Note: the PDK is modified. The flow below ran on ASAP7 with modified .lib files, in which the cells' delays, pin capacitances and power were randomly rescaled. The results are therefore not those of the original ASAP7. The other PDK files (.lef, .gds, wire RC) are unchanged.

<file path="src/rtl/flow_vga_pkg.sv">
// Shared VGA plotting constants and the packed pixel type used by the plot queue.
package flow_vga_pkg;
  localparam int VGA_X_MAX   = 159;
  localparam int VGA_Y_MAX   = 119;
  localparam int VGA_COLOR_W = 15;
  localparam int VGA_X_W     = 8;
  localparam int VGA_Y_W     = 7;

  typedef struct packed {
    logic [VGA_COLOR_W-1:0] color;
    logic [VGA_X_W-1:0]     x;
    logic [VGA_Y_W-1:0]     y;
  } pixel_t;

  typedef enum logic {
    ST_RUN   = 1'b0,
    ST_CLEAR = 1'b1
  } plot_state_e;
endpackage

</file>
<file path="src/rtl/plot_fifo.sv">
// Pixel FIFO: storage array plus read/write pointers and occupancy count.
// The caller only pushes when not full and only pops when not empty.
module plot_fifo
  import flow_vga_pkg::*;
#(
  parameter int DEPTH = 16
) (
  input  logic                   clock,
  input  logic                   resetn,
  input  logic                   push,
  input  logic                   pop,
  input  pixel_t                 wr_data,
  output pixel_t                 rd_data,
  output logic [$clog2(DEPTH):0] count,
  output logic                   full,
  output logic                   empty
);
  localparam int AW = $clog2(DEPTH);

  pixel_t        mem [DEPTH];
  logic [AW-1:0] wr_ptr;
  logic [AW-1:0] rd_ptr;

  // Storage carries no reset; only valid entries are ever read.
  always_ff @(posedge clock) begin
    if (push) mem[wr_ptr] <= wr_data;
  end

  always_ff @(posedge clock or negedge resetn) begin
    if (!resetn) begin
      wr_ptr <= '0;
      rd_ptr <= '0;
      count  <= '0;
    end else begin
      if (push) wr_ptr <= wr_ptr + 1'b1;
      if (pop)  rd_ptr <= rd_ptr + 1'b1;
      if (push && !pop)      count <= count + 1'b1;
      else if (pop && !push) count <= count - 1'b1;
    end
  end

  assign rd_data = mem[rd_ptr];
  assign full    = (count == ($clog2(DEPTH)+1)'(DEPTH));
  assign empty   = (count == '0);
endmodule

</file>
<file path="src/rtl/vga_plot_queue.sv">
// Buffers plot requests ahead of the VGA adapter and optionally sweeps a full-screen clear.
// The clear engine is compiled in only when FLOW_VGA_CLEAR_EN is defined.
module vga_plot_queue
  import flow_vga_pkg::*;
#(
  parameter int DEPTH = 16,
  parameter int X_MAX = VGA_X_MAX,
  parameter int Y_MAX = VGA_Y_MAX
) (
  input  logic                   clock,
  input  logic                   resetn,
  input  logic [VGA_COLOR_W-1:0] in_color,
  input  logic [VGA_X_W-1:0]     in_x,
  input  logic [VGA_Y_W-1:0]     in_y,
  input  logic                   in_plot,
  input  logic                   clear_req,
  input  logic [VGA_COLOR_W-1:0] clear_color,
  output logic [VGA_COLOR_W-1:0] out_color,
  output logic [VGA_X_W-1:0]     out_x,
  output logic [VGA_Y_W-1:0]     out_y,
  output logic                   out_plot,
  output logic                   full,
  output logic                   busy,
  output logic                   overflow,
  output logic [$clog2(DEPTH):0] count
);
  localparam logic [VGA_X_W-1:0] X_LAST = VGA_X_W'(X_MAX);
  localparam logic [VGA_Y_W-1:0] Y_LAST = VGA_Y_W'(Y_MAX);

  pixel_t in_pix;
  pixel_t rd_data;
  pixel_t sweep_pix;
  pixel_t out_q;
  logic   in_range;
  logic   push_ok;
  logic   pop;
  logic   empty;
  logic   sweep_vld;
  logic   sweep_active;

  assign in_pix   = {in_color, in_x, in_y};
  assign in_range = (in_x <= X_LAST) && (in_y <= Y_LAST);
  // full is the pre-pop value, so a full FIFO refuses a push even on a pop cycle.
  assign push_ok  = in_plot && in_range && !full;

  plot_fifo #(.DEPTH(DEPTH)) u_fifo (
    .clock   (clock),
    .resetn  (resetn),
    .push    (push_ok),
    .pop     (pop),
    .wr_data (in_pix),
    .rd_data (rd_data),
    .count   (count),
    .full    (full),
    .empty   (empty)
  );

`ifdef FLOW_VGA_CLEAR_EN
  plot_state_e            state_q;
  plot_state_e            state_d;
  logic [VGA_X_W-1:0]     sweep_x;
  logic [VGA_Y_W-1:0]     sweep_y;
  logic [VGA_COLOR_W-1:0] sweep_color;
  logic                   clear_go;
  logic                   sweep_last;

  always_ff @(posedge clock or negedge resetn) begin
    if (!resetn) state_q <= ST_RUN;
    else         state_q <= state_d;
  end

  // A clear request beats a pending pop on the same cycle.
  always_comb begin
    state_d    = state_q;
    clear_go   = 1'b0;
    pop        = 1'b0;
    sweep_vld  = 1'b0;
    sweep_last = (sweep_x == X_LAST) && (sweep_y == Y_LAST);
    case (state_q)
      ST_RUN: begin
        if (clear_req) begin
          state_d  = ST_CLEAR;
          clear_go = 1'b1;
        end else begin
          pop = !empty;
        end
      end
      ST_CLEAR: begin
        sweep_vld = 1'b1;
        if (sweep_last) state_d = ST_RUN;
      end
    endcase
  end

  always_ff @(posedge clock or negedge resetn) begin
    if (!resetn) begin
      sweep_x     <= '0;
      sweep_y     <= '0;
      sweep_color <= '0;
    end else if (clear_go) begin
      sweep_x     <= '0;
      sweep_y     <= '0;
      sweep_color <= clear_color;
    end else if (state_q == ST_CLEAR) begin
      if (sweep_x == X_LAST) begin
        sweep_x <= '0;
        sweep_y <= sweep_y + 1'b1;
      end else begin
        sweep_x <= sweep_x + 1'b1;
      end
    end
  end

  assign sweep_pix    = {sweep_color, sweep_x, sweep_y};
  assign sweep_active = (state_q == ST_CLEAR);
`else
  logic unused_clear;

  assign unused_clear = ^{clear_req, clear_color};
  assign pop          = !empty;
  assign sweep_vld    = 1'b0;
  assign sweep_pix    = '0;
  assign sweep_active = 1'b0;
`endif

  always_ff @(posedge clock or negedge resetn) begin
    if (!resetn) overflow <= 1'b0;
    else if (in_plot && in_range && full) overflow <= 1'b1;
  end

  // Output stage: registered pixel and strobe towards the adapter.
  always_ff @(posedge clock or negedge resetn) begin
    if (!resetn) begin
      out_q    <= '0;
      out_plot <= 1'b0;
    end else if (pop) begin
      out_q    <= rd_data;
      out_plot <= 1'b1;
    end else if (sweep_vld) begin
      out_q    <= sweep_pix;
      out_plot <= 1'b1;
    end else begin
      out_plot <= 1'b0;
    end
  end

  assign out_color = out_q.color;
  assign out_x     = out_q.x;
  assign out_y     = out_q.y;
  assign busy      = sweep_active || (count != '0);
endmodule

</file>
<file path="config.mk">
export PLATFORM = asap7
export DESIGN_NAME = vga_plot_queue
export DESIGN_NICKNAME = d
export VERILOG_FILES = /design/src/rtl/flow_vga_pkg.sv /design/src/rtl/plot_fifo.sv /design/src/rtl/vga_plot_queue.sv
export SDC_FILE = /design/constraint.sdc
export NUM_CORES = 1
export LEC_CHECK = 0
export ABC_AREA = 0
export BC_NLDM_LIB_FILES = /design/modified/asap7sc7p5t_AO_RVT_FF_nldm_211120.lib /design/modified/asap7sc7p5t_INVBUF_RVT_FF_nldm_220122.lib /design/modified/asap7sc7p5t_OA_RVT_FF_nldm_211120.lib /design/modified/asap7sc7p5t_SIMPLE_RVT_FF_nldm_211120.lib /design/modified/asap7sc7p5t_SEQ_RVT_FF_nldm_220123.lib
export BUFFER_PORTS_ARGS = -buffer_cell BUFx2_ASAP7_75t_R
export CAP_MARGIN = 10
export CORE_MARGIN = 1.2
export CORE_UTILIZATION = 40
export CORNER = BC
export DETAILED_ROUTE_END_ITERATION = 10
export GPL_TIMING_DRIVEN = 0
export PLACE_DENSITY = 0.68
export SETUP_SLACK_MARGIN = 30.0
export SYNTH_ARGS = -nofsm -noshare
export SYNTH_HDL_FRONTEND = slang
export SYNTH_SLANG_ARGS = --single-unit
</file>
<file path="constraint.sdc">
# times in ps, capacitances in fF
create_clock -name clock -period 668 [get_ports clock]
set_input_delay 133.6 -clock clock [delete_from_list [all_inputs] [get_ports clock]]
set_output_delay 133.6 -clock clock [all_outputs]
set_load 1 [all_outputs]
</file>
<file path="asap7_excerpts/config.mk">
# Some lines of asap7/config.mk
# A value set with ?= is a default, which the design's own settings replace.
export DONT_USE_CELLS          = *x1p*_ASAP7* *xp*_ASAP7*
export DONT_USE_CELLS          += SDF* ICG*
export PLACE_DENSITY ?= 0.60
export MIN_ROUTING_LAYER       ?= M2
export MIN_CLK_ROUTING_LAYER   ?= M4
export MAX_ROUTING_LAYER       ?= M7
</file>
<file path="asap7_excerpts/tech.lef">
# Some lines of asap7/lef/asap7_tech_1x_201209.lef
LAYER M2
  TYPE ROUTING ;
  DIRECTION HORIZONTAL ;
  WIDTH 0.018 ;
  PITCH 0.045 0.036 ;
END M2
LAYER M3
  TYPE ROUTING ;
  DIRECTION VERTICAL ;
  PITCH 0.036 ;
  WIDTH 0.018 ;
END M3
LAYER M4
  TYPE ROUTING ;
  DIRECTION HORIZONTAL ;
  PITCH 0.048 ;
  WIDTH 0.024 ;
END M4
LAYER M5
  TYPE ROUTING ;
  DIRECTION VERTICAL ;
  PITCH 0.048 ;
  WIDTH 0.024 ;
END M5
LAYER M6
  TYPE ROUTING ;
  DIRECTION HORIZONTAL ;
  PITCH 0.064 ;
  WIDTH 0.032 ;
END M6
LAYER M7
  TYPE ROUTING ;
  DIRECTION VERTICAL ;
  PITCH 0.064 ;
  WIDTH 0.032 ;
  TYPE ROUTING ;
  DIRECTION VERTICAL ;
END M7
# Some lines of asap7/lef/asap7sc7p5t_28_R_1x_220121a.lef
SITE asap7sc7p5t
  CLASS CORE ;
  SIZE 0.054 BY 0.270 ;
END asap7sc7p5t
</file>
<file path="asap7_excerpts/setRC.tcl">
# Some lines of asap7/setRC.tcl
# Resistance in kohm and capacitance in fF, per um of wire. Final timing uses extracted values instead.
set_layer_rc -layer M2 -resistance 4.62311E-02 -capacitance 1.84542E-01
set_layer_rc -layer M3 -resistance 3.63251E-02 -capacitance 1.53955E-01
set_layer_rc -layer M4 -resistance 2.03083E-02 -capacitance 1.89434E-01
set_layer_rc -layer M5 -resistance 1.93005E-02 -capacitance 1.71593E-01
set_layer_rc -layer M6 -resistance 1.18619E-02 -capacitance 1.76146E-01
set_layer_rc -layer M7 -resistance 1.25311E-02 -capacitance 1.47030E-01
set_wire_rc -signal -resistance 3.23151E-02 -capacitance 1.73323E-01
set_wire_rc -clock -resistance 5.13971E-02 -capacitance 1.44549E-01
</file>
<file path="asap7_excerpts/modified/cells.lib">
/* modified .lib (not the original values) */
/* An excerpt, not the whole library; the values are the modified ones that the flow read. It holds,
   for a selection of cell families, the type with the most total area after synthesis of run 1.
   Some cells of the worst setup path after layout of run 1 are included. Delay tables are given for
   some arcs of that path, cut to the rows and columns near its slews and loads. The other tables
   are samples, cut to their first index points. All files have the units and conditions of the
   first. Other cells, attributes and tables are omitted. */
/* /design/modified/asap7sc7p5t_AO_RVT_FF_nldm_211120.lib (modified) */
library (asap7sc7p5t_AO_RVT_FF_nldm_211120) {
  delay_model : table_lookup;
  capacitive_load_unit (1,ff);
  leakage_power_unit : "1pW";
  time_unit : "1ps";
  voltage_unit : "1V";
  nom_voltage : 0.77;
  lu_table_template (delay_template_7x7_x1) {
    variable_1 : input_net_transition;
    variable_2 : total_output_net_capacitance;
  }
  cell (AO21x1_ASAP7_75t_R) {
    area : 0.08748;
    leakage_power () {
      value : 191.915;
    }
    pin (Y) {
      direction : output;
      function : "(A1 * A2) + (B)";
      timing () {
        related_pin : "A1";
        timing_sense : positive_unate;
        timing_type : combinational;
        cell_rise (delay_template_7x7_x1) {
          index_1 ("5, 10, 20");
          index_2 ("0.72, 1.44, 2.88");
          values ( \
            "15.628, 18.511, 23.675", \
            "16.7408, 19.6285, 24.7856", \
            "18.5831, 21.5237, 26.7357" \
          );
        }
      }
    }
    pin (A1) {
      direction : input;
      capacitance : 0.651008;
    }
    pin (A2) {
      direction : input;
      capacitance : 0.665882;
    }
    pin (B) {
      direction : input;
      capacitance : 0.666186;
    }
  }
}
/* /design/modified/asap7sc7p5t_INVBUF_RVT_FF_nldm_220122.lib (modified) */
library (asap7sc7p5t_INVBUF_RVT_FF_nldm_211120) {
  lu_table_template (delay_template_7x7_x1) {
    variable_1 : input_net_transition;
    variable_2 : total_output_net_capacitance;
  }
  cell (BUFx2_ASAP7_75t_R) {
    area : 0.0729;
    leakage_power () {
      value : 179.176;
    }
    pin (Y) {
      direction : output;
      function : "A";
      timing () {
        related_pin : "A";
        timing_sense : positive_unate;
        timing_type : combinational;
        cell_fall (delay_template_7x7_x1) {
          index_1 ("20, 40, 80");
          index_2 ("1.44, 2.88");
          values ( \
            "21.2456, 23.8439", \
            "26.8083, 29.5581", \
            "34.5549, 37.5194" \
          );
        }
      }
    }
    pin (A) {
      direction : input;
      capacitance : 0.530879;
    }
  }
  cell (INVx1_ASAP7_75t_R) {
    area : 0.04374;
    leakage_power () {
      value : 57.0784;
    }
    pin (Y) {
      direction : output;
      function : "!A";
      timing () {
        related_pin : "A";
        timing_sense : negative_unate;
        timing_type : combinational;
        cell_fall (delay_template_7x7_x1) {
          index_1 ("20, 40");
          index_2 ("5.76, 11.52");
          values ( \
            "26.9865, 43.733", \
            "34.6074, 51.9518" \
          );
        }
      }
    }
    pin (A) {
      direction : input;
      capacitance : 0.683716;
    }
  }
}
/* /design/modified/asap7sc7p5t_OA_RVT_FF_nldm_211120.lib (modified) */
library (asap7sc7p5t_OA_RVT_FF_nldm_211120) {
  lu_table_template (delay_template_7x7_x1) {
    variable_1 : input_net_transition;
    variable_2 : total_output_net_capacitance;
  }
  power_lut_template (power_template_7x7_x1) {
    variable_1 : input_transition_time;
    variable_2 : total_output_net_capacitance;
  }
  cell (OA21x2_ASAP7_75t_R) {
    area : 0.10206;
    leakage_power () {
      value : 220.211;
    }
    pin (Y) {
      direction : output;
      function : "(A1 * B) + (A2 * B)";
      timing () {
        related_pin : "A1";
        timing_sense : positive_unate;
        timing_type : combinational;
        cell_rise (delay_template_7x7_x1) {
          index_1 ("5, 10, 20");
          index_2 ("1.44, 2.88, 5.76");
          values ( \
            "21.9343, 25.4833, 31.5623", \
            "23.9839, 27.5337, 33.608", \
            "27.9134, 31.4266, 37.4886" \
          );
        }
      }
      internal_power () {
        related_pin : "B";
        when : "(!A1 * A2)";
        rise_power (power_template_7x7_x1) {
          index_1 ("5, 10, 20");
          index_2 ("1.44, 2.88, 5.76");
          values ( \
            "0.24321, 0.254465, 0.267007", \
            "0.236601, 0.24711, 0.260318", \
            "0.231274, 0.238794, 0.243426" \
          );
        }
      }
    }
    pin (A1) {
      direction : input;
      capacitance : 0.60599;
    }
    pin (A2) {
      direction : input;
      capacitance : 0.63552;
    }
    pin (B) {
      direction : input;
      capacitance : 0.623595;
    }
  }
}
/* /design/modified/asap7sc7p5t_SIMPLE_RVT_FF_nldm_211120.lib (modified) */
library (asap7sc7p5t_SIMPLE_RVT_FF_nldm_250407) {
  lu_table_template (delay_template_7x7) {
    variable_1 : input_net_transition;
    variable_2 : total_output_net_capacitance;
  }
  power_lut_template (power_template_7x7) {
    variable_1 : input_transition_time;
    variable_2 : total_output_net_capacitance;
  }
  cell (AND2x2_ASAP7_75t_R) {
    area : 0.08748;
    cell_leakage_power : 222.99;
    leakage_power () {
      value : 222.99;
    }
    pin (Y) {
      direction : output;
      function : "(A * B)";
      timing () {
        related_pin : "B";
        timing_sense : positive_unate;
        timing_type : combinational;
        cell_rise (delay_template_7x7) {
          index_1 ("20, 40, 80");
          index_2 ("5.76, 11.52, 23.04");
          values ( \
            "28.5882, 37.4517, 54.624", \
            "32.6506, 41.6522, 58.8581", \
            "37.8774, 46.8421, 64.1109" \
          );
        }
      }
    }
    pin (A) {
      direction : input;
      capacitance : 0.475043;
    }
    pin (B) {
      direction : input;
      capacitance : 0.484689;
    }
  }
  cell (NAND2x1_ASAP7_75t_R) {
    area : 0.08748;
    cell_leakage_power : 133.632;
    leakage_power () {
      value : 133.632;
    }
    pin (Y) {
      direction : output;
      function : "(!A) + (!B)";
      timing () {
        related_pin : "A";
        timing_sense : negative_unate;
        timing_type : combinational;
        cell_rise (delay_template_7x7) {
          index_1 ("5, 10");
          index_2 ("0.72, 1.44, 2.88");
          values ( \
            "7.52229, 9.46448, 13.2398", \
            "9.11216, 11.066, 14.867" \
          );
        }
      }
      internal_power () {
        related_pin : "B";
        rise_power (power_template_7x7) {
          index_1 ("5, 10");
          index_2 ("0.72, 1.44");
          values ( \
            "0.261582, 0.285994", \
            "0.238578, 0.259758" \
          );
        }
      }
    }
    pin (A) {
      direction : input;
      capacitance : 1.14372;
    }
    pin (B) {
      direction : input;
      capacitance : 1.14538;
    }
  }
  cell (NOR2x1_ASAP7_75t_R) {
    area : 0.08748;
    cell_leakage_power : 111.471;
    leakage_power () {
      value : 111.471;
    }
    pin (Y) {
      direction : output;
      function : "(!A * !B)";
      timing () {
        related_pin : "A";
        timing_sense : negative_unate;
        timing_type : combinational;
        cell_rise (delay_template_7x7) {
          index_1 ("5, 10, 20");
          index_2 ("0.72, 1.44");
          values ( \
            "8.92376, 11.4083", \
            "10.5267, 13.0905", \
            "12.5917, 15.6485" \
          );
        }
      }
    }
    pin (A) {
      direction : input;
      capacitance : 1.22017;
    }
    pin (B) {
      direction : input;
      capacitance : 1.23669;
    }
  }
  cell (OR4x1_ASAP7_75t_R) {
    area : 0.10206;
    cell_leakage_power : 92.8745;
    leakage_power () {
      value : 92.8745;
    }
    pin (Y) {
      direction : output;
      function : "(A) + (B) + (C) + (D)";
      timing () {
        related_pin : "A";
        timing_sense : positive_unate;
        timing_type : combinational;
        cell_rise (delay_template_7x7) {
          index_1 ("5, 10, 20");
          index_2 ("0.72, 1.44");
          values ( \
            "11.5795, 13.9703", \
            "13.234, 15.6277", \
            "15.5146, 17.9561" \
          );
        }
      }
    }
    pin (A) {
      direction : input;
      capacitance : 0.702915;
    }
    pin (B) {
      direction : input;
      capacitance : 0.6566;
    }
    pin (C) {
      direction : input;
      capacitance : 0.655197;
    }
    pin (D) {
      direction : input;
      capacitance : 0.674574;
    }
  }
  cell (TIEHIx1_ASAP7_75t_R) {
    area : 0.04374;
    cell_leakage_power : 2.2659;
    leakage_power () {
      value : 2.2659;
    }
    pin (H) {
      direction : output;
      function : "1";
    }
  }
  cell (XNOR2x2_ASAP7_75t_R) {
    area : 0.16038;
    cell_leakage_power : 239.266;
    leakage_power () {
      value : 239.266;
    }
    pin (Y) {
      direction : output;
      function : "(A * B) + (!A * !B)";
      timing () {
        related_pin : "A";
        timing_sense : non_unate;
        timing_type : combinational;
        cell_rise (delay_template_7x7) {
          index_1 ("5, 10, 20");
          index_2 ("1.44, 2.88");
          values ( \
            "36.0794, 40.0247", \
            "38.0898, 42.0445", \
            "41.6084, 45.5581" \
          );
        }
      }
    }
    pin (A) {
      direction : input;
      capacitance : 1.24458;
    }
    pin (B) {
      direction : input;
      capacitance : 1.16649;
    }
  }
}
/* /design/modified/asap7sc7p5t_SEQ_RVT_FF_nldm_220123.lib (modified) */
library (asap7sc7p5t_SEQ_RVT_FF_nldm_220123) {
  lu_table_template (delay_template_7x7) {
    variable_1 : input_net_transition;
    variable_2 : total_output_net_capacitance;
  }
  power_lut_template (passive_power_template_7x1) {
    variable_1 : input_transition_time;
  }
  cell (DFFASRHQNx1_ASAP7_75t_R) {
    area : 0.37908;
    pin (QN) {
      direction : output;
      function : "IQN";
      timing () {
        related_pin : "CLK";
        timing_sense : non_unate;
        timing_type : rising_edge;
        cell_rise (delay_template_7x7) {
          index_1 ("5, 10, 20, 40");
          index_2 ("2.88, 5.76");
          values ( \
            "78.2561, 94.6119", \
            "80.8384, 97.1909", \
            "85.4145, 101.772", \
            "92.0533, 108.41" \
          );
        }
      }
    }
    pin (CLK) {
      direction : input;
      capacitance : 0.613845;
    }
    pin (D) {
      direction : input;
      capacitance : 0.760583;
    }
    pin (RESETN) {
      direction : input;
      capacitance : 0.979549;
    }
    pin (SETN) {
      direction : input;
      capacitance : 1.42064;
    }
    ff (IQN,IQNN) {
      clear : "!SETN";
      clocked_on : "CLK";
      next_state : "!D";
      preset : "!RESETN";
    }
  }
  cell (DFFHQNx1_ASAP7_75t_R) {
    area : 0.2916;
    leakage_power () {
      value : 259.201;
    }
    pin (QN) {
      direction : output;
      function : "IQN";
    }
    pin (CLK) {
      direction : input;
      capacitance : 0.636852;
      internal_power () {
        when : "(!D * !QN)";
        fall_power (passive_power_template_7x1) {
          index_1 ("5, 10");
          values ( \
            "0.635046, 0.62992" \
          );
        }
      }
    }
    pin (D) {
      direction : input;
      capacitance : 0.758047;
    }
    ff (IQN,IQNN) {
      clocked_on : "CLK";
      next_state : "!D";
    }
  }
}
</file>
(results with the modified .lib)
The excerpt's cells in the synthesized netlist of run 1
instances and area
  cell type                      count  total area (µm²)
  DFFHQNx1                       480    139.968
  NAND2x1                        560    48.989
  OA21x2                         392    40.008
  DFFASRHQNx1                    45     17.059
  AO21x1                         173    15.134
  BUFx2                          166    12.101
  INVx1                          205    8.967
  NOR2x1                         94     8.223
  AND2x2                         86     7.523
  OR4x1                          38     3.878
  XNOR2x2                        8      1.283
  TIEHIx1                        1      0.044
  types not in the excerpt (19)  389    48.187
  all cells                      2637   351.363

Worst setup path after layout of run 1, arc by arc
Extracted parasitics: loads include the wires, and delays are computed at the effective capacitance, not at the whole load.

start of the path
  path type = register -> output
  clock arrival at the launching flip-flop = 91.1 ps

arcs
  cell type    timing arc  edge in and out  input wire delay (ps)  input transition (ps)  fanout  output load (fF)  arc delay (ps)  arrival at the output (ps)
  DFFASRHQNx1  CLK->QN     rise->rise       0.0                    18.1                   5       3.93              90.4            181.4
  AND4x2       C->Y        rise->rise       0.2                    57.8                   4       5.51              45.6            227.2
  AND2x2       B->Y        rise->rise       0.5                    28.6                   8       8.96              34.1            261.8
  INVx1        A->Y        rise->fall       0.4                    37.0                   7       6.50              35.2            297.4
  BUFx2        A->Y        fall->fall       0.4                    50.4                   1       1.22              28.4            326.1

at the end point
  arrival = 326.2 ps
  required time = 534.4 ps
  slack = 208.2 ps

(results with the modified .lib)
==> results of run 1 <==
metal layers:
metal,global-route usage (%),vias to the layer above
M1,-,8949
M2,22.6,13300
M3,19.3,1235
M4,1.50,141
M5,1.49,3
M6,0,0
M7,0,-
power breakdown:
part	switching [mW]	internal (mW)	total, mW
clock	0.487	0.303	0.791
sequential	0.436	1.95	2.38
combinational	1.37	1.51	2.88
stage by stage:
step	setup slack [ps]	cells
2_1_floorplan	305	2681
3_3_place_gp	268	3018
3_5_place_dp	266	3018
4_1_cts	200	3074
5_1_grt	191	3074
6_report	208	3074
sequential cells by signal, indices dropped and copies added, names as in the netlist:
signal	flops
out_color	15
u_fifo.wr_ptr	4
u_fifo.rd_ptr	4
out_plot	1
u_fifo.count	5
out_y	7
out_x	8
u_fifo.mem	480
overflow	1
cells in the mapped netlist (2+ instances only):
cell type,count,area [um^2]
AND2x2,86,7.52
AND3x1,15,1.31
AND4x1,4,0.408
AND5x1,2,0.233
AO21x1,173,15.1
AO221x1,30,4.37
AOI22x1,30,4.37
BUFx12f,18,4.72
BUFx2,166,12.1
BUFx3,32,2.80
BUFx4f,19,2.22
BUFx6f,12,1.75
DFFASRHQNx1,45,17.1
DFFHQNx1,480,140
INVx1,205,8.97
INVx2,2,0.117
NAND2x1,560,49.0
NOR2x1,94,8.22
OA211x2,180,21.0
OA21x2,392,40.0
OAI21x1,21,2.45
OR3x1,13,1.14
OR4x1,38,3.88
OR5x1,6,0.700
XNOR2x2,8,1.28
path summary, 6_finish.rpt:
| check | from | endpoint | slack [ps] | cells past startpoint |
|---|---|---|---|---|
| min | resetn | out_color[9] | 46 | 1 |
| min in group clock | in_x[6] | u_fifo.mem[11][13] | 60 | 2 |
| max reg2reg | u_fifo.count[2] | u_fifo.mem[3][24] | 328 | 9 |
| min reg2reg | u_fifo.mem[10][2] | u_fifo.mem[10][2] | 68 | 2 |
| max in group asynchronous | resetn | u_fifo.count[4] | 536 | 1 |
| max | u_fifo.count[2] | busy | 208 | 4 |
cell type report:
class / count / area share, %
clock inverter: 14 / 0.285
tie: 45 / 0.520
tap: 273 / 2.10
timing repair buffer: 64 / 1.23
sequential: 525 / 41.5
inverter: 208 / 2.42
clock buffer: 42 / 3.05
multi-input combinational: 1656 / 42.7
buffer: 247 / 6.23
logic make-up (layout without fill, tap and decap cells):
group | Yosys count | in the layout | share of synthesized area, %
AO/OA/AOI/OAI | 826 | 826 | 24.9
AND/OR/NAND/NOR | 822 | 822 | 20.8
flip-flops | 525 | 525 | 44.7
buffers and inverters | 455 | 575 | 9.32
XOR/XNOR | 8 | 8 | 0.365
other | 1 | 45 | 0.0124
==> flow_metrics.env, run 1 <==
export IMPL_worstSetupPathType="register to output pin"
export IMPL_critPathRequiredTime_ps=534
export IMPL_grt_pass1_vias=21300
export IMPL_hold_buffers=0
export IMPL_portBuffers=64
export IMPL_setup_viol=0
export IMPL_antenna_cells=0
export IMPL_clkTransAtPathRegs_ps=20
export IMPL_grt_pass1_wl_um=12200
export IMPL_stdcell_area_um2=379
export IMPL_wl_m3_um=4000
export IMPL_postCtsSetupBuffers=0
export IMPL_power_density_nw_per_um2=16000
export IMPL_hpwl_um=6460
export IMPL_hold_viol=0
export IMPL_numCtsBuffers=31
export IMPL_drive_gt1_share_pct=37.1
export IMPL_finClkSkew_ps=9.76
export IMPL_slew_viol_final=0
export IMPL_area_delta_synth_final_pct=7.74
export IMPL_clockBufferDepth=3
export IMPL_peakVddDrop_uv=3990
export IMPL_finalCriticalPeriod_ps=460
export IMPL_root_buffer="BUFx8"
export IMPL_start_util_pct=40.3
export IMPL_syn_inst=2637
export IMPL_regArea_um2=157
export IMPL_start_kind="register"
export IMPL_slew_headroom_pct=15.7
export IMPL_cts_tree="done"
export IMPL_crit_chain="AND4x2 > AND2x2 > INVx1 > BUFx2"
export IMPL_ctsResizeCount=0
export IMPL_crit_path_max_fanout=8
export IMPL_drc=0
export IMPL_worst_slew_pin_slew_ps=270
export IMPL_rsz0062_at_grt="false"
export IMPL_drv_cap=0
export IMPL_cp_slowest_cell="DFFASRHQNx1"
export IMPL_cts_htree_levels=1
export IMPL_cts_sinks=525
export IMPL_synthArstFlopShare_pct=8.57
export IMPL_m2_length_um=3260
export IMPL_wl_per_cell_um=2.66
export IMPL_grt_usage_pct=9.28
export IMPL_drtIter0Drc=449
export IMPL_tns_ps=0
export IMPL_avgSynthCellArea_um2=0.133
export IMPL_drt_vias_per_instance=7.68
export IMPL_min_period_over_period_pct=68.8
export IMPL_final_cell_mix="NAND2x1 (560), DFFHQNx1 (480), OA21x2 (392)"
export IMPL_multiInputGateArea_um2=162
export IMPL_insertion_delay_ps=93
export IMPL_synth_cell_types=31
export IMPL_ys_ff_latch=525
export IMPL_via_count=23600
export IMPL_fin_total_pwr_mw=6.05
export IMPL_whs_ps=46.4
export IMPL_post_synth_instance_area_um2=351
export IMPL_row_count=109
export IMPL_cp_num_buf_inv=2
export IMPL_drt_pass1_iter_count=4
export IMPL_m4RoutedLength_um=737
export IMPL_cpPeakStageDelay_ps=90
export IMPL_yosys_warnings=1
export IMPL_ys_seq_area_share_pct=44.7
export IMPL_nFillCells=4132
export IMPL_dieWidth_um=32.0
export IMPL_grt_remaining_overflow=0
export IMPL_placed_area_um2=366
export IMPL_die_h_um=32.0
export IMPL_grt_max_degree=46
export IMPL_ios=88
export IMPL_core_um2=871
export IMPL_gp_congestion=0.591
export IMPL_wirelength_um=8180
export IMPL_fmax_mhz=2170
export IMPL_hp_class="input pin to async pin"
export IMPL_fin_util_pct=43.5
export IMPL_ys_flop_type="DFFHQNx1"
export IMPL_status="completed"
export IMPL_worstPathArrival_ps=326
export IMPL_ant_nets=0
export IMPL_die_area_um2=1030
export IMPL_leakage_nw=466
export IMPL_fin_nets=2827
export IMPL_layout_commonest_cell="NAND2x1"
export IMPL_critPathTopFamily="flip-flops"
export IMPL_endpoint_kind="output pin"
Power figures use the tool's default switching activity.
==> run 2: changes to the inputs <==
--- a/config.mk
+++ b/config.mk
@@ -5,7 +5,7 @@
 export SDC_FILE = /design/constraint.sdc
 export NUM_CORES = 1
 export LEC_CHECK = 0
-export ABC_AREA = 0
+export ABC_AREA = 1
 export BC_NLDM_LIB_FILES = /design/modified/asap7sc7p5t_AO_RVT_FF_nldm_211120.lib /design/modified/asap7sc7p5t_INVBUF_RVT_FF_nldm_220122.lib /design/modified/asap7sc7p5t_OA_RVT_FF_nldm_211120.lib /design/modified/asap7sc7p5t_SIMPLE_RVT_FF_nldm_211120.lib /design/modified/asap7sc7p5t_SEQ_RVT_FF_nldm_220123.lib
 export BUFFER_PORTS_ARGS = -buffer_cell BUFx2_ASAP7_75t_R
 export CAP_MARGIN = 10
@@ -14,7 +14,7 @@
 export CORNER = BC
 export DETAILED_ROUTE_END_ITERATION = 10
 export GPL_TIMING_DRIVEN = 0
-export PLACE_DENSITY = 0.68
+export PLACE_DENSITY = 0.67
 export SETUP_SLACK_MARGIN = 30.0
 export SYNTH_ARGS = -nofsm -noshare
 export SYNTH_HDL_FRONTEND = slang
==> constraint.sdc (replaced) <==
# times in ps, capacitances in fF
create_clock -name clock -period 480 [get_ports clock]
set_input_delay 96 -clock clock [delete_from_list [all_inputs] [get_ports clock]]
set_output_delay 96 -clock clock [all_outputs]
set_load 1 [all_outputs]
(results with the modified .lib)
==> run 2 against run 1 <==
Sequential cell count stayed put; clock power is 48% higher; sequential share of layout area is 9.8 points lower; hold slack worse by 22 ps; synthesized cell count is 41% higher; utilization is 0.82 points lower; synthesized area is 33% higher; final cell count is 36% higher; via count is 32% higher; first-iteration DRC count is 12% higher; non-clock buffer count is 32 higher; routed wire length is 61% higher; critical path type unchanged; critical endpoint unchanged.
==> flow_metrics.env, run 2 <==
export IMPL_numCtsBuffers=34
export IMPL_antenna_cells=0
export IMPL_synth_area_leaders="DFFHQNx1 (30%), NAND2x1 (27%), NAND3x1 (22%)"
export IMPL_yosysMostFrequentCell="NAND2x1"
export IMPL_via_count=31200
export IMPL_drv_cap=0
export IMPL_syn_inst=3714
export IMPL_fmax_mhz=2310
export IMPL_multiInputGateArea_um2=266
export IMPL_start_util_pct=40.2
export IMPL_finalCriticalPeriod_ps=433
export IMPL_grt_pass1_wl_um=18000
export IMPL_post_synth_instance_area_um2=467
export IMPL_core_um2=1160
export IMPL_die_area_um2=1340
export IMPL_area_delta_synth_final_pct=5.98
export IMPL_synth_commonest_cells="NAND2x1 (1,435), NAND3x1 (654), DFFHQNx1 (480), INVx1 (460), BUFx2 (199)"
export IMPL_slew_headroom_pct=32.1
export IMPL_rsz0062_at_grt="false"
export IMPL_power_density_nw_per_um2=20200
export IMPL_fin_nets=3888
export IMPL_cts_htree_levels=2
export IMPL_drt_vias_per_instance=7.46
export IMPL_drt_pass1_iter_count=4
export IMPL_fin_total_pwr_mw=10.0
export IMPL_wirelength_um=13200
export IMPL_regArea_um2=157
export IMPL_dieWidth_um=36.6
export IMPL_endpoint_kind="output pin"
export IMPL_gp_congestion=0.618
export IMPL_insertion_delay_ps=89
export IMPL_critPathRequiredTime_ps=384
export IMPL_wl_per_cell_um=3.15
export IMPL_avgSynthCellArea_um2=0.126
export IMPL_slew_viol_final=0
export IMPL_synthArstFlopShare_pct=8.57
export IMPL_top_register="u_fifo.mem"
export IMPL_worstPathArrival_ps=337
export IMPL_cts_tree="done"
export IMPL_hold_buffers=0
export IMPL_clockBufferDepth=3
export IMPL_synth_top_area_share_pct=30.0
export IMPL_grt_usage_pct=11.5
export IMPL_peakVddDrop_uv=7610
export IMPL_drive_gt1_share_pct=11.4
export IMPL_min_period_over_period_pct=90.2
export IMPL_drc=0
export IMPL_clkTransAtPathRegs_ps=18
export IMPL_synth_top_area_cell="DFFHQNx1"
export IMPL_grt_max_degree=46
export IMPL_start_kind="register"
export IMPL_tns_ps=0
export IMPL_status="completed"
export IMPL_ys_ff_latch=525
export IMPL_ys_seq_area_share_pct=33.6
export IMPL_grt_remaining_overflow=0
export IMPL_worstSetupPathType="register to output pin"
export IMPL_hp_class="input pin to async pin"
export IMPL_worst_slew_pin_slew_ps=217
export IMPL_row_count=126
export IMPL_synth_cell_types=23
export IMPL_final_cell_mix="NAND2x1 (1,435), NAND3x1 (654), DFFHQNx1 (480)"
export IMPL_drtIter0Drc=501
export IMPL_ant_nets=0
export IMPL_setup_viol=0
export IMPL_hpwl_um=9510
export IMPL_die_h_um=36.6
export IMPL_crit_path_max_fanout=11
export IMPL_layout_commonest_cell="NAND2x1"
export IMPL_ctsResizeCount=0
export IMPL_yosys_warnings=1
export IMPL_portBuffers=43
export IMPL_largest_register_ffs=480
export IMPL_rr_worst_depth=8
export IMPL_cts_sinks=525
export IMPL_ios=88
export IMPL_grt_pass1_vias=26100
export IMPL_finClkSkew_ps=10.3
export IMPL_root_buffer="BUFx8"
export IMPL_ys_flop_type="DFFHQNx1"
export IMPL_hold_viol=0
export IMPL_nFillCells=5828
export IMPL_leakage_nw=575
## run 2: cell count changes after synthesis, moves of 25 or more
| cell | change |
|---|---|
| AND2x2 | -76 |
| AO21x1 | -168 |
| AO221x1 | -30 |
| AOI21x1 | +150 |
| AOI22x1 | -30 |
| BUFx2 | +33 |
| BUFx3 | +51 |
| INVx1 | +255 |
| NAND2x1 | +875 |
| NAND3x1 | +654 |
| OA211x2 | -180 |
| OA21x2 | -392 |
| OR4x1 | -25 |
## run 2: final cells by class
cell class / instances / share of cell area (%)
tie: 45 / 0.397
tap: 316 / 1.86
multi-input combinational: 2424 / 53.8
timing repair buffer: 45 / 0.668
buffer: 298 / 4.73
sequential: 525 / 31.7
clock inverter: 13 / 0.224
inverter: 466 / 4.13
clock buffer: 48 / 2.50
## run 2: worst max-delay path, stage by stage (launching register included)
cell and delay, ps:
DFFASRHQNx1 85, NAND2x2 28, NOR2x1 25, NAND2x1 37
BUFx2 48, BUFx2 26
## run 2: kinds of logic (layout without fill, tap and decap cells)
| logic type | Yosys count | count (layout) | synth area share [%] |
|---|---|---|---|
| simple gates | 2229 | 2229 | 52.1 |
| buf+inv | 764 | 870 | 9.39 |
| flops | 525 | 525 | 33.6 |
| compound gates | 190 | 190 | 4.71 |
| xor+xnor | 5 | 5 | 0.172 |
| other cells | 1 | 45 | 0.00936 |
## run 2: where the power goes
group / total [mW] / switching (mW) / internal, mW
sequential: 3.10 / 0.447 / 2.65
combinational: 5.73 / 4.15 / 1.59
clock: 1.17 / 0.725 / 0.441
## run 2: path summary, 6_finish.rpt
path / start / slack, ps / to
max: u_fifo.count[0] / 47 / busy
min in group clock: in_x[7] / 28 / u_fifo.mem[6][14]
max reg2reg: u_fifo.count[0] / 122 / u_fifo.mem[7][18]
max in group asynchronous: resetn / 395 / u_fifo.rd_ptr[0]
min reg2reg: u_fifo.mem[7][7] / 58 / u_fifo.mem[7][7]
min: resetn / 25 / out_y[0]
## run 2: through the flow
stage	hold slack (ps)	cell area, um^2	utilization [%]	worst slack (ps)	cells
floorplan	56.1	469	-	160	3758
CTS	24.0	495	42.6	34.9	4179
detailed placement	57.9	482	41.5	79.6	4117
global placement	57.7	482	41.5	78.3	4117
global route	25.8	495	42.7	32.2	4180
finish	24.7	495	42.7	47.3	4180
## run 2: timing repair
action / 4_1_cts / 5_1_grt
hold endpoints to repair: 0 / 0
gates cloned: 0 / 0
setup endpoints to repair: 1 / 1
setup buffers: 1 / 1
## run 2: metal layers
metal / vias to the layer above / GRT usage (%) / wire length (um)
M1: 11500 / - / -
M2: 17600 / 27.6 / 5060
M3: 1924 / 23.0 / 6240
M4: 211 / 3.34 / 1550
M5: 18 / 1.85 / 291
M6: 0 / 0.0276 / 18
M7: - / 0 / 0
==> run 3: changes to the inputs <==
--- a/config.mk
+++ b/config.mk
@@ -14,8 +14,10 @@
 export CORNER = BC
 export DETAILED_ROUTE_END_ITERATION = 10
 export GPL_TIMING_DRIVEN = 0
-export PLACE_DENSITY = 0.67
+export PLACE_DENSITY = 0.68
 export SETUP_SLACK_MARGIN = 30.0
 export SYNTH_ARGS = -nofsm -noshare
 export SYNTH_HDL_FRONTEND = slang
+export SYNTH_HIERARCHICAL = 1
+export SYNTH_MINIMUM_KEEP_SIZE = 0
 export SYNTH_SLANG_ARGS = --single-unit
(results with the modified .lib)
==> run 3 against run 2 <==
Fmax increased by 0.42%; die area fell by 13%; cell area decreased by 13%; combinational power down 18%; worst setup slack improved by 1.8 ps; final cell count down 14%; synthesized cell count decreased by 16%; total power shrank 12%; global-route usage shrank 1.0 points; critical endpoint is now u_fifo/count[3].
==> flow_metrics.env, run 3 <==
export IMPL_drc=0
export IMPL_portBuffers=71
export IMPL_crit_path_max_fanout=8
export IMPL_grt_max_degree=46
export IMPL_numCtsBuffers=30
export IMPL_synth_commonest_cells="NAND2x1 (1,002), DFFHQNx1 (480), OA21x2 (363), INVx1 (316), NAND3x1 (303)"
export IMPL_internal_power_mw=4.71
export IMPL_endpoint_kind="register"
export IMPL_cpPeakStageDelay_ps=80
export IMPL_dp_cells=3524
export IMPL_largest_register_ffs=480
export IMPL_r2r_start="u_fifo/count[4]"
export IMPL_worstPathArrival_ps=504
export IMPL_syn_inst=3119
export IMPL_yosysMostFrequentCell="NAND2x1"
export IMPL_synth_area_leaders="DFFHQNx1 (35%), NAND2x1 (22%), NAND3x1 (12%)"
export IMPL_finClkSkew_ps=12.0
export IMPL_clkTransAtPathRegs_ps=20
export IMPL_cts_tree="done"
export IMPL_ctsResizeCount=0
export IMPL_ys_ff_latch=525
export IMPL_row_count=116
export IMPL_slew_headroom_pct=30.6
export IMPL_r2r_end="u_fifo/count[3]"
export IMPL_avgSynthCellArea_um2=0.129
export IMPL_fin_total_pwr_mw=8.75
export IMPL_grt_remaining_overflow=0
export IMPL_post_synth_instance_area_um2=401
export IMPL_die_area_um2=1160
export IMPL_clockBufferDepth=3
export IMPL_final_cell_mix="NAND2x1 (1,002), DFFHQNx1 (480), OA21x2 (363)"
export IMPL_area_delta_synth_final_pct=6.93
export IMPL_wl_m3_um=4910
export IMPL_cts_sinks=525
export IMPL_worstSetupPathType="register to register"
export IMPL_drive_gt1_share_pct=24.0
export IMPL_drt_pass1_iter_count=4
export IMPL_rsz0062_at_grt="false"
export IMPL_p_comb_share_pct=53.6
export IMPL_stdcell_count=3586
export IMPL_drv_cap=0
export IMPL_grt_pass1_vias=22400
export IMPL_power_density_nw_per_um2=20400
export IMPL_hpwl_um=7510
export IMPL_leakage_nw=518
export IMPL_synth_top_area_share_pct=34.9
export IMPL_ant_nets=0
export IMPL_m2_length_um=4200
export IMPL_m4RoutedLength_um=1030
export IMPL_critPathRequiredTime_ps=553
export IMPL_core_um2=989
export IMPL_hold_viol=0
export IMPL_ios=88
export IMPL_critPathTopFamily="simple AND/OR/NAND/NOR gates"
export IMPL_synth_top_area_cell="DFFHQNx1"
export IMPL_start_util_pct=40.6
export IMPL_synthArstFlopShare_pct=8.57
export IMPL_synth_cell_types=34
export IMPL_rr_worst_depth=12
export IMPL_fmax_mhz=2320
export IMPL_drt_vias_per_instance=7.38
export IMPL_yosys_warnings=33
export IMPL_grt_pass1_wl_um=14600
export IMPL_drtIter0Drc=368
export IMPL_wirelength_um=10300
export IMPL_gp_congestion=0.634
export IMPL_p_sw_mw=4.04
export IMPL_setup_viol=0
export IMPL_tns_ps=0
export IMPL_via_count=26500
export IMPL_min_period_over_period_pct=89.8
export IMPL_slew_viol_final=0
export IMPL_worst_slew_pin_slew_ps=222
export IMPL_top_register="u_fifo/mem"
export IMPL_layout_commonest_cell="NAND2x1"
export IMPL_ys_flop_type="DFFHQNx1"
export IMPL_hp_class="input pin to async pin"
export IMPL_grt_usage_pct=10.4
export IMPL_dieWidth_um=34.1
export IMPL_crit_chain="INVx1 > AND5x1 > INVx1 > AND3x1 > BUFx4f > NAND2x1 > INVx2 > FAx1 > FAx1 > NAND2x1 > OAI21x1 > XOR2x2"
export IMPL_cp_num_buf_inv=4
export IMPL_peakVddDrop_uv=6950
export IMPL_nFillCells=4898
export IMPL_start_kind="register"
export IMPL_r2r_slack_ps=49
export IMPL_die_h_um=34.1
export IMPL_ys_seq_area_share_pct=39.1
export IMPL_swShare_pct=46.2
export IMPL_fin_nets=3322
export IMPL_insertion_delay_ps=95
export IMPL_finalCriticalPeriod_ps=431
export IMPL_root_buffer="BUFx8"
export IMPL_cp_slowest_cell="DFFASRHQNx1"
export IMPL_status="completed"
export IMPL_cts_htree_levels=1
export IMPL_seqPwrFrac_pct=34.1
export IMPL_antenna_cells=0
export IMPL_power_frac_clock_pct=12.3
export IMPL_wl_per_cell_um=2.88
run 3: cells by family (layout without fill, tap and decap cells):
logic type	Yosys count	count (layout)	synth area share, %
adder cells (fa/ha/maj)	2	2	0.102
buffers and inverters	553	686	8.51
AND/OR/NAND/NOR	1457	1457	37.4
AO/OA/AOI/OAI	572	572	14.5
XOR/XNOR	8	8	0.320
other	2	45	0.0218
flip-flops	525	525	39.1
run 3: worst reg2reg max path, stage delays in order, from the launching register on:
cell and delay, ps:
DFFASRHQNx1 80, INVx1 31, AND5x1 48, INVx1 12, AND3x1 17, BUFx4f 21
NAND2x1 29, INVx2 19, FAx1 38, FAx1 33, NAND2x1 20, OAI21x1 16
XOR2x2 47
run 3: power by group through the flow:
stage / logic (mW) / registers [mW] / clock network (mW)
finish: 4.69 / 2.98 / 1.08
global route: 4.84 / 3.02 / 1.13
CTS: 4.64 / 2.99 / 1.08
detailed placement: 4.62 / 3.04 / 0
global placement: 4.60 / 3.04 / 0
floorplan: 3.90 / 3.01 / 0
run 3: timing repair:
item                                    in CTS  in global routing
endpoints found under the setup margin       1                  1
setup buffers                                2                  4
hold endpoints to repair                     0                  0
hold buffers                                 0                  0
pin swaps                                    0                  1
run 3: how the worst max path moves through the flow:
stage,from,to,slack (ps),cells past startpoint
2_1_floorplan,u_fifo/count[3],u_fifo/count[3],62,12
3_3_place_gp,u_fifo/count[3],u_fifo/count[3],29,12
3_5_place_dp,u_fifo/count[3],u_fifo/count[3],27,12
4_1_cts,u_fifo/count[0],u_fifo/count[3],31,12
5_1_grt,u_fifo/count[4],u_fifo/count[3],35,12
6_report,u_fifo/count[4],u_fifo/count[3],49,12
run 3: area by class of cell:
cell class	instances	area [um^2]	share of cell area [%]
Buffer	229	19.8	4.62
Clock buffer	36	10.0	2.34
Clock inverter	20	1.71	0.397
Inverter	324	14.4	3.35
Multi-Input combinational cell	2039	210	49.0
Sequential cell	525	157	36.6
Tap cell	291	8.49	1.98
Tie cell	45	1.97	0.459
Timing Repair Buffer	77	5.70	1.33
run 3: routing by layer:
layer  vias up  share of wire, %  track usage, %
M7           -                 0               0
M6           0                 0               0
M5           0               1.7            1.43
M4         142                10            2.46
M3        1409                48            21.0
M2       14900                41            25.9
M1        9974                 -               -
run 3: per-stage QoR:
stage	utilization, %	setup slack, ps	hold slack (ps)	instance area, um^2
global placement	42.1	29.3	59.9	417
floorplan	-	61.6	57.4	403
CTS	43.4	30.5	16.3	429
global route	43.4	35.3	15.6	429
detailed placement	42.1	27.1	60.3	417
finish	43.4	49.1	18.0	429
